## src/rtl/pwm_pkg.sv

```systemverilog
// ---------------------------------------------------------------------------
// pwm_pkg
// Shared defaults for the PWM block and its prescaler.
//   PWM_R_DEF          : default duty resolution in bits (period = 2^R ticks)
//   PWM_TIMER_BITS_DEF : default prescaler width
// ---------------------------------------------------------------------------
package pwm_pkg;

    localparam int PWM_R_DEF          = 8;
    localparam int PWM_TIMER_BITS_DEF = 8;

endpackage : pwm_pkg

```

## src/rtl/pwm_timer.sv

```systemverilog
// ---------------------------------------------------------------------------
// pwm_timer
// Programmable prescaler: produces a one-clock tick every final_value+1
// clocks.
// Ports:
//   clk_in      : clock, rising edge
//   rst_n       : asynchronous active-low reset
//   final_value : terminal count (tick period = final_value+1 clocks)
//   tick        : high for the cycle in which the timer wraps
// ---------------------------------------------------------------------------
module pwm_timer
    import pwm_pkg::*;
#(
    parameter int TIMER_BITS = PWM_TIMER_BITS_DEF
) (
    input  logic                  clk_in,
    input  logic                  rst_n,
    input  logic [TIMER_BITS-1:0] final_value,
    output logic                  tick
);

    logic [TIMER_BITS-1:0] timer_r;
    logic                  wrap_s;

    // A ">=" compare (not "==") means that lowering final_value below the
    // current count wraps on the next clock instead of rolling all the way
    // round the counter.
    assign wrap_s = (timer_r >= final_value);
    assign tick   = wrap_s;

    // Prescaler count register.
    always_ff @(posedge clk_in or negedge rst_n) begin
        if (!rst_n) begin
            timer_r <= {TIMER_BITS{1'b0}};
        end else if (wrap_s) begin
            timer_r <= {TIMER_BITS{1'b0}};
        end else begin
            timer_r <= timer_r + TIMER_BITS'(1);
        end
    end

endmodule : pwm_timer

```

## src/rtl/pwm.sv

```systemverilog
// ---------------------------------------------------------------------------
// pwm
// Pulse-width modulator. A prescaler tick advances an R-bit duty counter;
// the output is high while the counter is below the duty value.
// PWM period = 2^R * (final_value+1) clocks,
// high time  = duty_cycle * (final_value+1) clocks.
// Ports:
//   duty_cycle  : high ticks per period (0 .. 2^R-1)
//   final_value : prescaler terminal count
//   clk_in      : clock, rising edge
//   rst_n       : asynchronous active-low reset
//   pwm_out     : registered PWM waveform
// Build option:
//   PWM_DUTY_LATCH_EN : when defined, duty_cycle is captured into a shadow
//                       register at each period start (and on reset release)
//                       so that duty updates never produce partial periods.
//                       When undefined, the live duty_cycle is compared.
// ---------------------------------------------------------------------------
module pwm
    import pwm_pkg::*;
#(
    parameter int R          = PWM_R_DEF,
    parameter int TIMER_BITS = PWM_TIMER_BITS_DEF
) (
    input  logic [R-1:0]          duty_cycle,
    input  logic [TIMER_BITS-1:0] final_value,
    input  logic                  clk_in,
    input  logic                  rst_n,
    output logic                  pwm_out
);

    logic         tick_s;
    logic [R-1:0] count_r;
    logic [R-1:0] duty_eff_s;
    logic         high_s;

    pwm_timer #(
        .TIMER_BITS (TIMER_BITS)
    ) u_timer (
        .clk_in      (clk_in),
        .rst_n       (rst_n),
        .final_value (final_value),
        .tick        (tick_s)
    );

    // Duty counter: advances once per prescaler tick, wraps naturally.
    always_ff @(posedge clk_in or negedge rst_n) begin
        if (!rst_n) begin
            count_r <= {R{1'b0}};
        end else if (tick_s) begin
            count_r <= count_r + R'(1);
        end else begin
            count_r <= count_r;
        end
    end

`ifdef PWM_DUTY_LATCH_EN
    logic [R-1:0] shadow_r;
    logic         load_r;   // set only for the first clock after reset release

    // Shadow duty register: loaded on reset release and when the counter
    // wraps to 0, so each period uses one consistent duty value.
    always_ff @(posedge clk_in or negedge rst_n) begin
        if (!rst_n) begin
            shadow_r <= {R{1'b0}};
            load_r   <= 1'b1;
        end else begin
            load_r <= 1'b0;
            if (load_r || (tick_s && (count_r == {R{1'b1}}))) begin
                shadow_r <= duty_cycle;
            end else begin
                shadow_r <= shadow_r;
            end
        end
    end

    // On the release clock the shadow still holds its reset value, so the
    // live duty is used for that one compare to keep the first period whole.
    always_comb begin
        duty_eff_s = shadow_r;
        if (load_r) begin
            duty_eff_s = duty_cycle;
        end else begin
            duty_eff_s = shadow_r;
        end
    end
`else
    // Live duty value feeds the compare directly.
    always_comb begin
        duty_eff_s = duty_cycle;
    end
`endif

    // Unsigned R-bit compare; duty 2^R-1 still leaves one low tick.
    always_comb begin
        high_s = 1'b0;
        if (count_r < duty_eff_s) begin
            high_s = 1'b1;
        end else begin
            high_s = 1'b0;
        end
    end

    // Output flop: pwm_out lags the compare by one clock.
    always_ff @(posedge clk_in or negedge rst_n) begin
        if (!rst_n) begin
            pwm_out <= 1'b0;
        end else begin
            pwm_out <= high_s;
        end
    end

endmodule : pwm

```

## config.mk

```make
export PLATFORM = asap7
export DESIGN_NAME = pwm
export DESIGN_NICKNAME = d
export VERILOG_FILES = /design/src/rtl/pwm_pkg.sv /design/src/rtl/pwm_timer.sv /design/src/rtl/pwm.sv
export SDC_FILE = /design/constraint.sdc
export NUM_CORES = 1
export LEC_CHECK = 0
export BUFFER_PORTS_ARGS = -buffer_cell BUFx3_ASAP7_75t_R
export CELL_PAD_IN_SITES_DETAIL_PLACEMENT = 1
export CELL_PAD_IN_SITES_GLOBAL_PLACEMENT = 1
export CORE_MARGIN = 1
export CORE_UTILIZATION = 30
export CORNER = BC
export DETAILED_ROUTE_END_ITERATION = 12
export PLACE_DENSITY_LB_ADDON = 0.1
export SLEW_MARGIN = 20
export SYNTH_ARGS = -nofsm -noshare
export SYNTH_HDL_FRONTEND = slang
export SYNTH_SLANG_ARGS = --single-unit
```

## constraint.sdc

```tcl
# times in ps, capacitances in fF
create_clock -name clk_in -period 480 [get_ports clk_in]
set_input_delay 72 -clock clk_in [delete_from_list [all_inputs] [get_ports clk_in]]
set_output_delay 72 -clock clk_in [all_outputs]
set_load 5 [all_outputs]
```

==> Word level (Yosys, flattened, before mapping) <==
Cells that the tools add are included.
{ "word_totals": {"ff_bits": 17} }
{ "op_classes": {"add_sub_neg": 2, "magnitude_cmp": 2, "mux": 2} }
{ "op_table": {"columns": ["operator", "n"], "rows": [
  ["adder 8 x 1 -> 8 bit (second input constant)", 2],
  [">= comparator 8 bit", 1],
  ["less-than comparator 8 bit", 1],
  ["2-to-1 mux 8 bit", 1],
  ["2-to-1 mux 1 bit", 1]
]} }

==> Longest topological paths before layout <==
Gate-level depths: netlist of the first run.
{ "logic_depth": {"ltp_word": 2, "ltp_mapped": 8} }

==> Modules after synthesis <==
A second synthesis of the first run with hierarchy kept.
{ "hier_totals": {"cells_unflattened": 95, "hier_area_um2": 15.674} }
{ "modules_own_cells": {"columns": ["module", "n_inst", "cells_each", "area_each_um2", "seq_area_each_um2"], "rows": [
  ["pwm_timer", 1, 50, 8.398, 3.033],
  ["pwm", 1, 45, 7.275, 3.412]
]} }

==> Worst setup path before layout of the first run <==
Ideal clock, no wire load.
{ "synth_timing": {"path_type": "input -> register", "start": "in final_value[1]", "end": "reg count_r[4]", "setup_time_ps": 14.7, "arrival_time_ps": 232.3, "path_slack_ps": 233.0, "stages": 7, "path_cell_list": "OA211x2 > AO221x1 > OA22x2 > OA211x2 > BUFx3 > OR5x1 > XOR2x2"} }
{ "synth_via": {"elab_chain_len": 1} }
{ "synth_rtl": {"columns": ["item", "line_no", "rtl"], "rows": [
  ["start: declaration", "pwm.sv:26", "input logic [TIMER_BITS-1:0] final_value,"],
  [">= comparator 8 bit", "pwm_timer.sv:28", "assign wrap_s = (timer_r >= final_value);"],
  ["end signal: assignment", "pwm.sv:49", "count_r <= {R{1'b0}};"],
  ["end signal: assignment", "pwm.sv:51", "count_r <= count_r + R'(1);"],
  ["end signal: assignment", "pwm.sv:53", "count_r <= count_r;"],
  ["end: declaration", "pwm.sv:33", "logic [R-1:0] count_r;"]
]} }
No other way between the ends.
A chain may end at the register's enable or synchronous reset.

==> Final worst setup path of the first run <==
{ "layout_timing": {"start": "reg u_timer.timer_r[1]", "end": "reg count_r[4]"} }
{ "layout_via": {"elab_chain_len": 1} }
{ "layout_rtl": {"columns": ["item", "line_no", "rtl"], "rows": [
  ["start: declaration", "pwm_timer.sv:22", "logic [TIMER_BITS-1:0] timer_r;"],
  ["start signal: assignment", "pwm_timer.sv:34", "timer_r <= {TIMER_BITS{1'b0}};"],
  ["start signal: assignment", "pwm_timer.sv:36", "timer_r <= {TIMER_BITS{1'b0}};"],
  ["start signal: assignment", "pwm_timer.sv:38", "timer_r <= timer_r + TIMER_BITS'(1);"],
  [">= comparator 8 bit", "pwm_timer.sv:28", null]
]} }
No other way between the ends.

==> results of run 1 <==
## synthesized netlist by cell type
| cell | count |
|---|---|
| XOR2x2 | 9 |
| AND2x2 | 4 |
| NAND2x1 | 2 |
| XNOR2x1 | 1 |
| AO221x1 | 1 |
| XNOR2x2 | 2 |
| OA211x2 | 3 |
| NOR2x1 | 1 |
| OR3x1 | 8 |
| DFFASRHQNx1 | 17 |
| MAJx2 | 3 |
| OAI21x1 | 3 |
| OR5x1 | 1 |
| BUFx2 | 2 |
| OA22x2 | 4 |
| TIEHIx1 | 1 |
| AO21x1 | 2 |
| AOI21x1 | 1 |
| AO22x1 | 2 |
| OR2x2 | 2 |
| AND3x1 | 4 |
| OA21x2 | 1 |
| BUFx3 | 1 |
| INVx1 | 2 |
| AO31x2 | 1 |
| OR4x1 | 4 |
| AO222x2 | 1 |
## kinds of logic after synthesis
kind of cell | count (synthesis) | share of synthesized area [%]
xor+xnor | 12 | 13.9
buf+inv | 5 | 2.29
flops | 17 | 46.0
other cells | 1 | 0.313
fa+ha+maj | 3 | 2.81
simple gates | 26 | 16.9
compound gates | 19 | 17.8
## cell usage in the layout, fill, tap and decap left out
cell	synthesis	layout
OA21x2	1	1
XNOR2x2	2	2
OA22x2	4	4
AOI21x1	1	1
NAND2x1	2	2
NOR2x1	1	1
OR5x1	1	1
XNOR2x1	1	1
AND3x1	4	4
AO21x1	2	2
TIEHIx1	1	17
AND2x2	4	4
AO221x1	1	1
OAI21x1	3	3
OR2x2	2	2
AO22x1	2	2
OA211x2	3	3
DFFASRHQNx1	17	17
BUFx3	1	18
AO31x2	1	1
XOR2x2	9	9
OR4x1	4	4
AO222x2	1	1
INVx1	2	2
BUFx2	2	4
MAJx2	3	3
OR3x1	8	8
## layer usage
metal,part of all wire [%],global-route usage [%],wire length (um),vias up
M7,0,0,0,-
M6,0,0,0,0
M5,6.5,2.68,16,0
M4,6.1,1.44,15,16
M3,47,8.46,117,33
M2,39,9.29,97,494
M1,-,-,-,354
## sequential cells by signal (all words and copies together), names as in the netlist
name,flops
count_r,8
u_timer.timer_r,8
pwm_out,1
## critical path, delay by kind of cell, from the launching register on
kind            cells  cell delay (ps)
simple gates        1               39
flops               1               57
xor+xnor            1               25
compound gates      4              114
## per-stage QoR
step                cell area, sq um  power [mW]  instances  setup slack, ps  hold WS [ps]
CTS                             17.8       0.233        168              231          36.2
floorplan                       14.7       0.192         99              233          43.6
global route                    17.8       0.241        168              223          35.7
finish                          17.8       0.230        168              230          36.2
detailed placement              17.5       0.205        164              211          46.6
global placement                17.5       0.203        164              213          45.5
## where the power goes
| group | internal, mW | switching (mW) | leakage [nW] |
|---|---|---|---|
| Sequential | 0.0756 | 0.0331 | 1.92 |
| Clock | 0.0111 | 0.0170 | 0.174 |
| Combinational | 0.0621 | 0.0309 | 6.38 |
## final cells by class
class | instances | area share, %
inverter | 2 | 0.492
tap | 50 | 8.20
clock buffer | 4 | 1.64
tie | 17 | 4.18
multi-input combinational | 60 | 40.4
timing repair buffer | 18 | 8.85
sequential | 17 | 36.2
## worst paths after layout
kind | start | cells after the start | endpoint
worst max-delay path | u_timer.timer_r[1] | 6 | count_r[4]
worst min-delay path | rst_n | 1 | pwm_out
worst max register to register | u_timer.timer_r[1] | 6 | count_r[4]
worst min register to register | u_timer.timer_r[7] | 1 | u_timer.timer_r[7]
max in group asynchronous | rst_n | 1 | u_timer.timer_r[7]
min in group clk_in | u_timer.timer_r[7] | 1 | u_timer.timer_r[7]
==> out/qor.yml, run 1 <==
finalSetupTns_ps: 0
vias_per_cell: 5.34
synth-seq-cells: 17
powerDensity_nw_per_um2: 12900
multi_input_area_sq_um: 7.19
seq_area_sq_um: 6.44
slowest_delay_ps: 57
clockRootBuffer: "BUFx2"
crit_type: "reg2reg"
synth_area_per_cell_sq_um: 0.169
drt_iter0_drc: 23
crit_chain: "OA211x2, AO221x1, OA22x2, OA211x2, OR5x1, XOR2x2"
tritoncts: "built"
cts_made_buffers: 3
ctsLongestPathBuffers: 2
drc: 0
core_sq_um: 45.9
die_height_um: 8.83
reg2reg_slack_ps: 230
cts_resized: 0
grt_first_pass_wirelength_um: 433
final_nets: 137
cts.sinks: 17
detail-route-antenna-nets: 0
io_buffer_count: 18
slew-limit-headroom_pct: 80.2
drive_gt1_share_pct: 44.1
firstDrtPassIters: 4
status: "completed"
clk_pin_slew_ps: 22
vias: 897
hold_buffers: 0
grtUsageTotal_pct: 4.45
yosysSeqAreaShare_pct: 46.0
num_antenna_cells: 0
ctsHtreeMaxLevel: 1
n_fill_cell: 271
synth_warnings: 1
rsz0062_at_grt: "no"
synth_cell_types: 27
setup_viol: 0
cp_common_cell: "OA211x2"
grt_pass1_vias: 961
grt_max_degree: 18
cp_slowest_cell: "DFFASRHQNx1"
synth.top_cells.by_area: "DFFASRHQNx1 (46%), XOR2x2 (10%), OR3x1 (5.0%)"
drt-total-wl_um: 247
syn_area_sq_um: 14.0
start_util_pct: 30.5
wl_per_cell_um: 1.47
area_delta_synth_final_pct: 27.1
tightest_slew_ps: 63.2
ir_worst_vdd_v: 0.00221
io_pins: 19
die_w_um: 8.83
cap_violations: 0
critPathLaunchType: "flip-flop"
place.gp.congestion: 0.494
die_area_sq_um: 78.0
post-route-min-period_ps: 250
fin_crit_sh_pct: 52.0
crit_arrival_ps: 273
hold_class: "in2async"
path_max_fanout: 16
crit_path_end_kind: "flip-flop"
hpwl_um: 187
row_count: 25
overflow: 0
fin_skew_ps: 2.61
hold_viol: 0
synth_top_area_share_pct: 46.0
p_leak_nw: 8.47
cp.required_ps: 503
synth_area_leader_cell: "DFFASRHQNx1"
fin_util_pct: 38.7
syn_inst: 83
post-cts-setup-buffer-count: 0
finalMaxSlewViolations: 0
clock.fmax_mhz: 4000
clk_latency_ps: 33
Power figures use the tool's default switching activity.
==> inputs of run 2 (changes only) <==
==> constraint.sdc (replaced) <==
# times in ps, capacitances in fF
create_clock -name clk_in -period 212 [get_ports clk_in]
set_input_delay 31.8 -clock clk_in [delete_from_list [all_inputs] [get_ports clk_in]]
set_output_delay 31.8 -clock clk_in [all_outputs]
set_load 5 [all_outputs]
==> out/qor.yml, run 2 (synthesis gave the netlist of run 1 again) <==
critPathLaunchType: "flip-flop"
rsz0062_at_grt: "yes"
die_area_sq_um: 78.0  # unchanged
grtUsagem3_pct: 9.52  # +1.1 points
fin_util_pct: 41.5  # +2.8 points
io_pins: 19  # unchanged
drt-total-wl_um: 269  # +8.9%
placed_cells: 176  # +7.3%
fin_crit_sh_pct: 101  # +49 points
setup_viol: 2  # +2
hpwl_um: 211  # +13%
finalMaxSlewViolations: 0  # unchanged
place.gp.congestion: 0.498  # +0.85%
start_util_pct: 30.5  # unchanged
detail-route-antenna-nets: 0  # unchanged
hold_viol: 0  # unchanged
cts_made_buffers: 3  # unchanged
die_height_um: 8.83  # unchanged
cp_num_buf_inv: 0  # unchanged
drt_iter0_drc: 14  # -39%
post-route-min-period_ps: 214  # -35.7 ps
cp-startpoint: "u_timer.timer_r[1]"
overflow: 0  # unchanged
ctsHtreeMaxLevel: 1  # unchanged
placed_area_sq_um: 18.5  # +6.0%
top_regs: "count_r: 8 flops, u_timer.timer_r: 8 flops, pwm_out: 1 flops"
grtUsagem4_pct: 1.49  # +0.053 points
cap_violations: 0  # unchanged
n_fill_cell: 277  # +2.2%
violations: "setup timing"
wl_per_cell_um: 1.49  # +1.1%
cp_slowest_cell: "DFFASRHQNx1"
tritoncts: "built"
cts.sinks: 17  # unchanged
ir_worst_vdd_v: 0.00416  # +89%
die_w_um: 8.83  # unchanged
ctsLongestPathBuffers: 2  # unchanged
crit_path_end_kind: "flip-flop"
hold_class: "in2async"
multi_input_area_sq_um: 7.19  # unchanged
fin_ws_ps: -1.96  # -232 ps
crit_chain: "OA211x2, AO221x1, OA22x2, OA211x2, OR4x1, XOR2x2"
clk_pin_slew_ps: 24  # +2 ps
instances_no_fill: 181  # +7.7%
crit_arrival_ps: 236  # -37 ps
area_delta_synth_final_pct: 36.2
clockRootBuffer: "BUFx2"
drive_gt1_share_pct: 49.6  # +5.6 points
clock.fmax_mhz: 4670  # +17%
grt_max_degree: 18  # unchanged
final_cell_mix: "BUFx3 (30), DFFASRHQNx1 (17), TIEHIx1 (17)"
final_nets: 150  # +9.5%
slowest_delay_ps: 46  # -11 ps
tightest_slew_ps: 41.0  # -22.2 ps
crit_type: "reg2reg"
grt_pass1_vias: 1053  # +9.6%
clk_latency_ps: 34  # about the same
slew-limit-headroom_pct: 87.2  # +7.0 points
m2_usage_pct: 9.27  # -0.018 points
vias: 997  # +11%
firstDrtPassIters: 2  # -2
grt_first_pass_wirelength_um: 450  # +3.9%
r2r-start: "u_timer.timer_r[1]"
drc: 0  # unchanged
cp_top_family: "compound AO/OA/AOI/OAI gates"
core_sq_um: 45.9  # unchanged
num_antenna_cells: 0  # unchanged
powerDensity_nw_per_um2: 32000  # +150%
row_count: 25  # unchanged
fin_skew_ps: 2.70  # +0.0908 ps
top_usage_layer: "M3"
io_buffer_count: 18  # unchanged
status: "finished, violations left"
cp_common_cell: "OA211x2"
seq_area_sq_um: 6.44  # unchanged
cp.required_ps: 234  # -269 ps
post-cts-setup-buffer-count: 0  # unchanged
p_leak_nw: 9.86  # +16%
final_common_cell: "BUFx3"
cts_resized: 0  # unchanged
vias_per_cell: 5.51  # +3.2%
grtUsageTotal_pct: 4.71  # +0.26 points
path_max_fanout: 8  # -8
fin_area_sq_um: 19.1  # +7.2%
finalSetupTns_ps: -3.21  # -3.21 ps
## run 2: metal layers
layer | up-vias | wire length [um] | part of all wire (%)
M4 | 16 | 16 | 5.9
M1 | 380 | - | -
M3 | 40 | 136 | 51
M2 | 561 | 98 | 36
M6 | 0 | 0 | 0
M7 | - | 0 | 0
M5 | 0 | 17 | 6.3
## run 2: final timing paths
kind | to | slack (ps) | depth (start not counted)
min | pwm_out | 6 | 2
min reg2reg | count_r[7] | 54 | 1
max reg2reg | count_r[3] | -2 | 6
max in group asynchronous | u_timer.timer_r[6] | 193 | 2
max | count_r[3] | -2 | 6
min in group clk_in | pwm_out | 9 | 2
## run 2: repair_timing
item	CTS	global route
pin swaps	2	2
setup endpoints to repair	2	4
hold endpoints to repair	17	0
hold buffers	1	0
## run 2: where the power goes
group	internal [mW]	switching (mW)	total (mW)
sequential	0.172	0.0443	0.216
clock	0.0509	0.0414	0.0923
combinational	0.186	0.116	0.302
total	0.408	0.202	0.610
## run 2: metrics by stage
stage | total power, mW | hold WS (ps) | setup WS, ps
final | 0.610 | 6.24 | -1.96
after global routing | 0.633 | 5.65 | -5.42
after CTS | 0.615 | 6.57 | -1.76
after detailed placement | 0.521 | 35.2 | 1.07
after global placement | 0.518 | 35.4 | 3.69
after floorplan | 0.439 | 14.9 | -12.6
## run 2: worst reg2reg max path: stages, from the launching register on
cell and delay (ps):
DFFASRHQNx1 46, OA211x2 30, AO221x1 22, OA22x2 19
OA211x2 30, OR4x1 31, XOR2x2 24
## run 2: layout make-up
cell class	instances	share of cell area [%]
clock buffer	4	2.37
inverter	2	0.459
multi-input combinational	60	37.7
sequential	17	33.8
tap	50	7.65
tie	17	3.90
timing repair buffer	31	14.1
==> inputs of run 3 (changes only) <==
--- a/config.mk
+++ b/config.mk
@@ -16,4 +16,6 @@
 export SLEW_MARGIN = 20
 export SYNTH_ARGS = -nofsm -noshare
 export SYNTH_HDL_FRONTEND = slang
+export SYNTH_HIERARCHICAL = 1
+export SYNTH_MINIMUM_KEEP_SIZE = 0
 export SYNTH_SLANG_ARGS = --single-unit
==> out/qor.yml, run 3 <==
async_reset_ff_share_pct: 100  # unchanged
detail-route-antenna-nets: 0  # unchanged
yosysSeqAreaShare_pct: 41.1  # -4.9 points
post-route-min-period_ps: 233  # +18.7 ps
pre_cts_slack_ps: -24.5  # -25.6 ps
top_regs: "count_r: 8 flops, u_timer/timer_r: 8 flops, pwm_out: 1 flops"
cts.sinks: 17  # unchanged
violations: "setup timing"
final_cell_mix: "BUFx3 (36), DFFASRHQNx1 (17), TIEHIx1 (17)"
syn_inst: 95  # +14%
synth_warnings: 33  # +32
hpwl_um: 252  # +19%
multi_input_area_sq_um: 8.97  # +25%
crit_arrival_ps: 254  # +18 ps
io_pins: 19  # unchanged
synth_cell_types: 31  # +15%
start_util_pct: 31.1  # +0.61 points
drt-total-wl_um: 307  # +14%
rsz0062_at_grt: "yes"
syn_area_sq_um: 15.7  # +12%
vias: 1128  # +13%
synth_area_leader_cell: "DFFASRHQNx1"
crit_chain: "AND2x2, OR5x1, AO21x2, NAND3x2, INVx2, OR3x2, OR3x1, XOR2x2"
cts_made_buffers: 3  # unchanged
m2_usage_pct: 11.3  # +2.0 points
synth_area_per_cell_sq_um: 0.165  # -2.2%
cp_top_family: "simple AND/OR/NAND/NOR gates"
fin_crit_sh_pct: 110  # +8.8 points
path_max_fanout: 4  # -4
cp_num_buf_inv: 1  # +1
num_antenna_cells: 0  # unchanged
fin_skew_ps: 2.54  # -0.162 ps
cp_slowest_cell: "DFFASRHQNx1"
cap_violations: 0  # unchanged
final_common_cell: "BUFx3"
io_buffer_count: 18  # unchanged
place.gp.congestion: 0.538  # +7.9%
tritoncts: "built"
placed_area_sq_um: 20.8  # +12%
fin_area_sq_um: 21.5  # +13%
wl_per_cell_um: 1.53  # +2.8%
clock.fmax_mhz: 4300  # -8.1%
die_area_sq_um: 85.2  # +9.2%
hold_class: "in2async"
finalMaxSlewViolations: 0  # unchanged
firstDrtPassIters: 2  # unchanged
area_delta_synth_final_pct: 37.4
overflow: 0  # unchanged
core_sq_um: 50.4  # +9.8%
ctsLongestPathBuffers: 2  # unchanged
fin_ws_ps: -20.7  # -18.7 ps
slowest_delay_ps: 53  # +7 ps
grtUsagem4_pct: 1.24  # -0.25 points
row_count: 26  # +4.0%
grt_pass1_vias: 1150  # +9.2%
top_usage_layer: "M2"
total_power_uw: 658  # +8.0%
grtUsagem3_pct: 8.96  # -0.56 points
hold_viol: 0  # unchanged
yosys-top-cells-count: "DFFASRHQNx1 (17), AND2x2 (6), AND4x2 (5), NAND2x1 (5), XOR2x2 (5)"
grt_max_degree: 18  # unchanged
synth.top_cells.by_area: "DFFASRHQNx1 (41%), AND5x2 (5.6%), XOR2x2 (5.1%)"
ir_worst_vdd_v: 0.00559  # +34%
status: "finished, violations left"
finalSetupTns_ps: -91.5  # -88.3 ps
clockRootBuffer: "BUFx2"
n_fill_cell: 317  # +14%
ctsHtreeMaxLevel: 1  # unchanged
slew-limit-headroom_pct: 87.3  # about the same
die_height_um: 9.23  # +4.5%
p_leak_nw: 12.2  # +24%
powerDensity_nw_per_um2: 30600  # -4.4%
cp.required_ps: 233  # about the same
critPathLaunchType: "flip-flop"
vias_per_cell: 5.61  # +1.9%
synth_top_area_share_pct: 41.1  # -4.9 points
drc: 0  # unchanged
final_nets: 168  # +12%
die_w_um: 9.23  # +4.5%
tightest_slew_ps: 40.7  # -0.234 ps
crit_path_end_kind: "flip-flop"
yosysMostFrequentCell: "DFFASRHQNx1"
drive_gt1_share_pct: 56.4  # +6.8 points
crit_type: "reg2reg"
clk_latency_ps: 33  # about the same
synth-seq-cells: 17  # unchanged
synthFlopType: "DFFASRHQNx1"
clk_pin_slew_ps: 24  # about the same
drt_iter0_drc: 22  # +8
grt_first_pass_wirelength_um: 528  # +17%
setup_viol: 6  # +4
grtUsageTotal_pct: 4.83  # +0.12 points
seq_area_sq_um: 6.44  # unchanged
## run 3: stage by stage
stage,util [%],hold slack (ps),cells
floorplan,-,14.9,110
global placement,41.3,35.7,194
detailed placement,41.3,35.8,194
CTS,42.7,8.28,201
global route,42.7,7.88,201
finish,42.7,7.65,201
## run 3: area by class of cell
| class | count | share of cell area (%) |
|---|---|---|
| Multi-Input combinational cell | 70 | 41.6 |
| Sequential cell | 17 | 29.9 |
| Timing Repair Buffer | 37 | 15.0 |
| Tap cell | 52 | 7.04 |
| Tie cell | 17 | 3.45 |
| Clock buffer | 4 | 2.10 |
| Inverter | 4 | 0.880 |
## run 3: repair_timing
item                                    in CTS  in global routing
setup buffers                                2                  0
hold endpoints to repair                    17                  0
hold buffers                                 1                  0
endpoints found under the setup margin       7                  6
gates resized for setup                      1                  0
pin swaps                                    9                  2
## run 3: worst paths after layout
kind | from | end | slack (ps) | cells past startpoint
worst min register to register | count_r[7] | count_r[7] | 46 | 1
worst max register to register | u_timer/timer_r[5] | count_r[4] | -21 | 8
max in group asynchronous | rst_n | count_r[2] | 193 | 2
worst min-delay path | rst_n | u_timer/timer_r[7] | 8 | 2
worst max-delay path | u_timer/timer_r[5] | count_r[4] | -21 | 8
min in group clk_in | duty_cycle[4] | pwm_out | 36 | 5
## run 3: metal layers
layer | vias up | wire [um]
M1 | 428 | -
M2 | 645 | 130
M4 | 18 | 13
M6 | 0 | 0
M3 | 37 | 147
M7 | - | 0
M5 | 0 | 16
## run 3: cell families after synthesis
logic type,after synthesis,synth area share (%)
and+or+nand+nor,38,27.8
xor gates and xnor gates,11,11.6
other,2,0.558
buffers and inverters,6,2.14
adders and majority gates,4,3.35
DFF,17,41.1
AOI/OAI and AO/OA,17,13.4
## run 3: where the power goes
part | internal [mW] | switching [mW] | leakage (nW)
clock network | 0.0510 | 0.0410 | 0.359
registers | 0.172 | 0.0471 | 1.92
logic | 0.218 | 0.129 | 9.91
total | 0.441 | 0.217 | 12.2
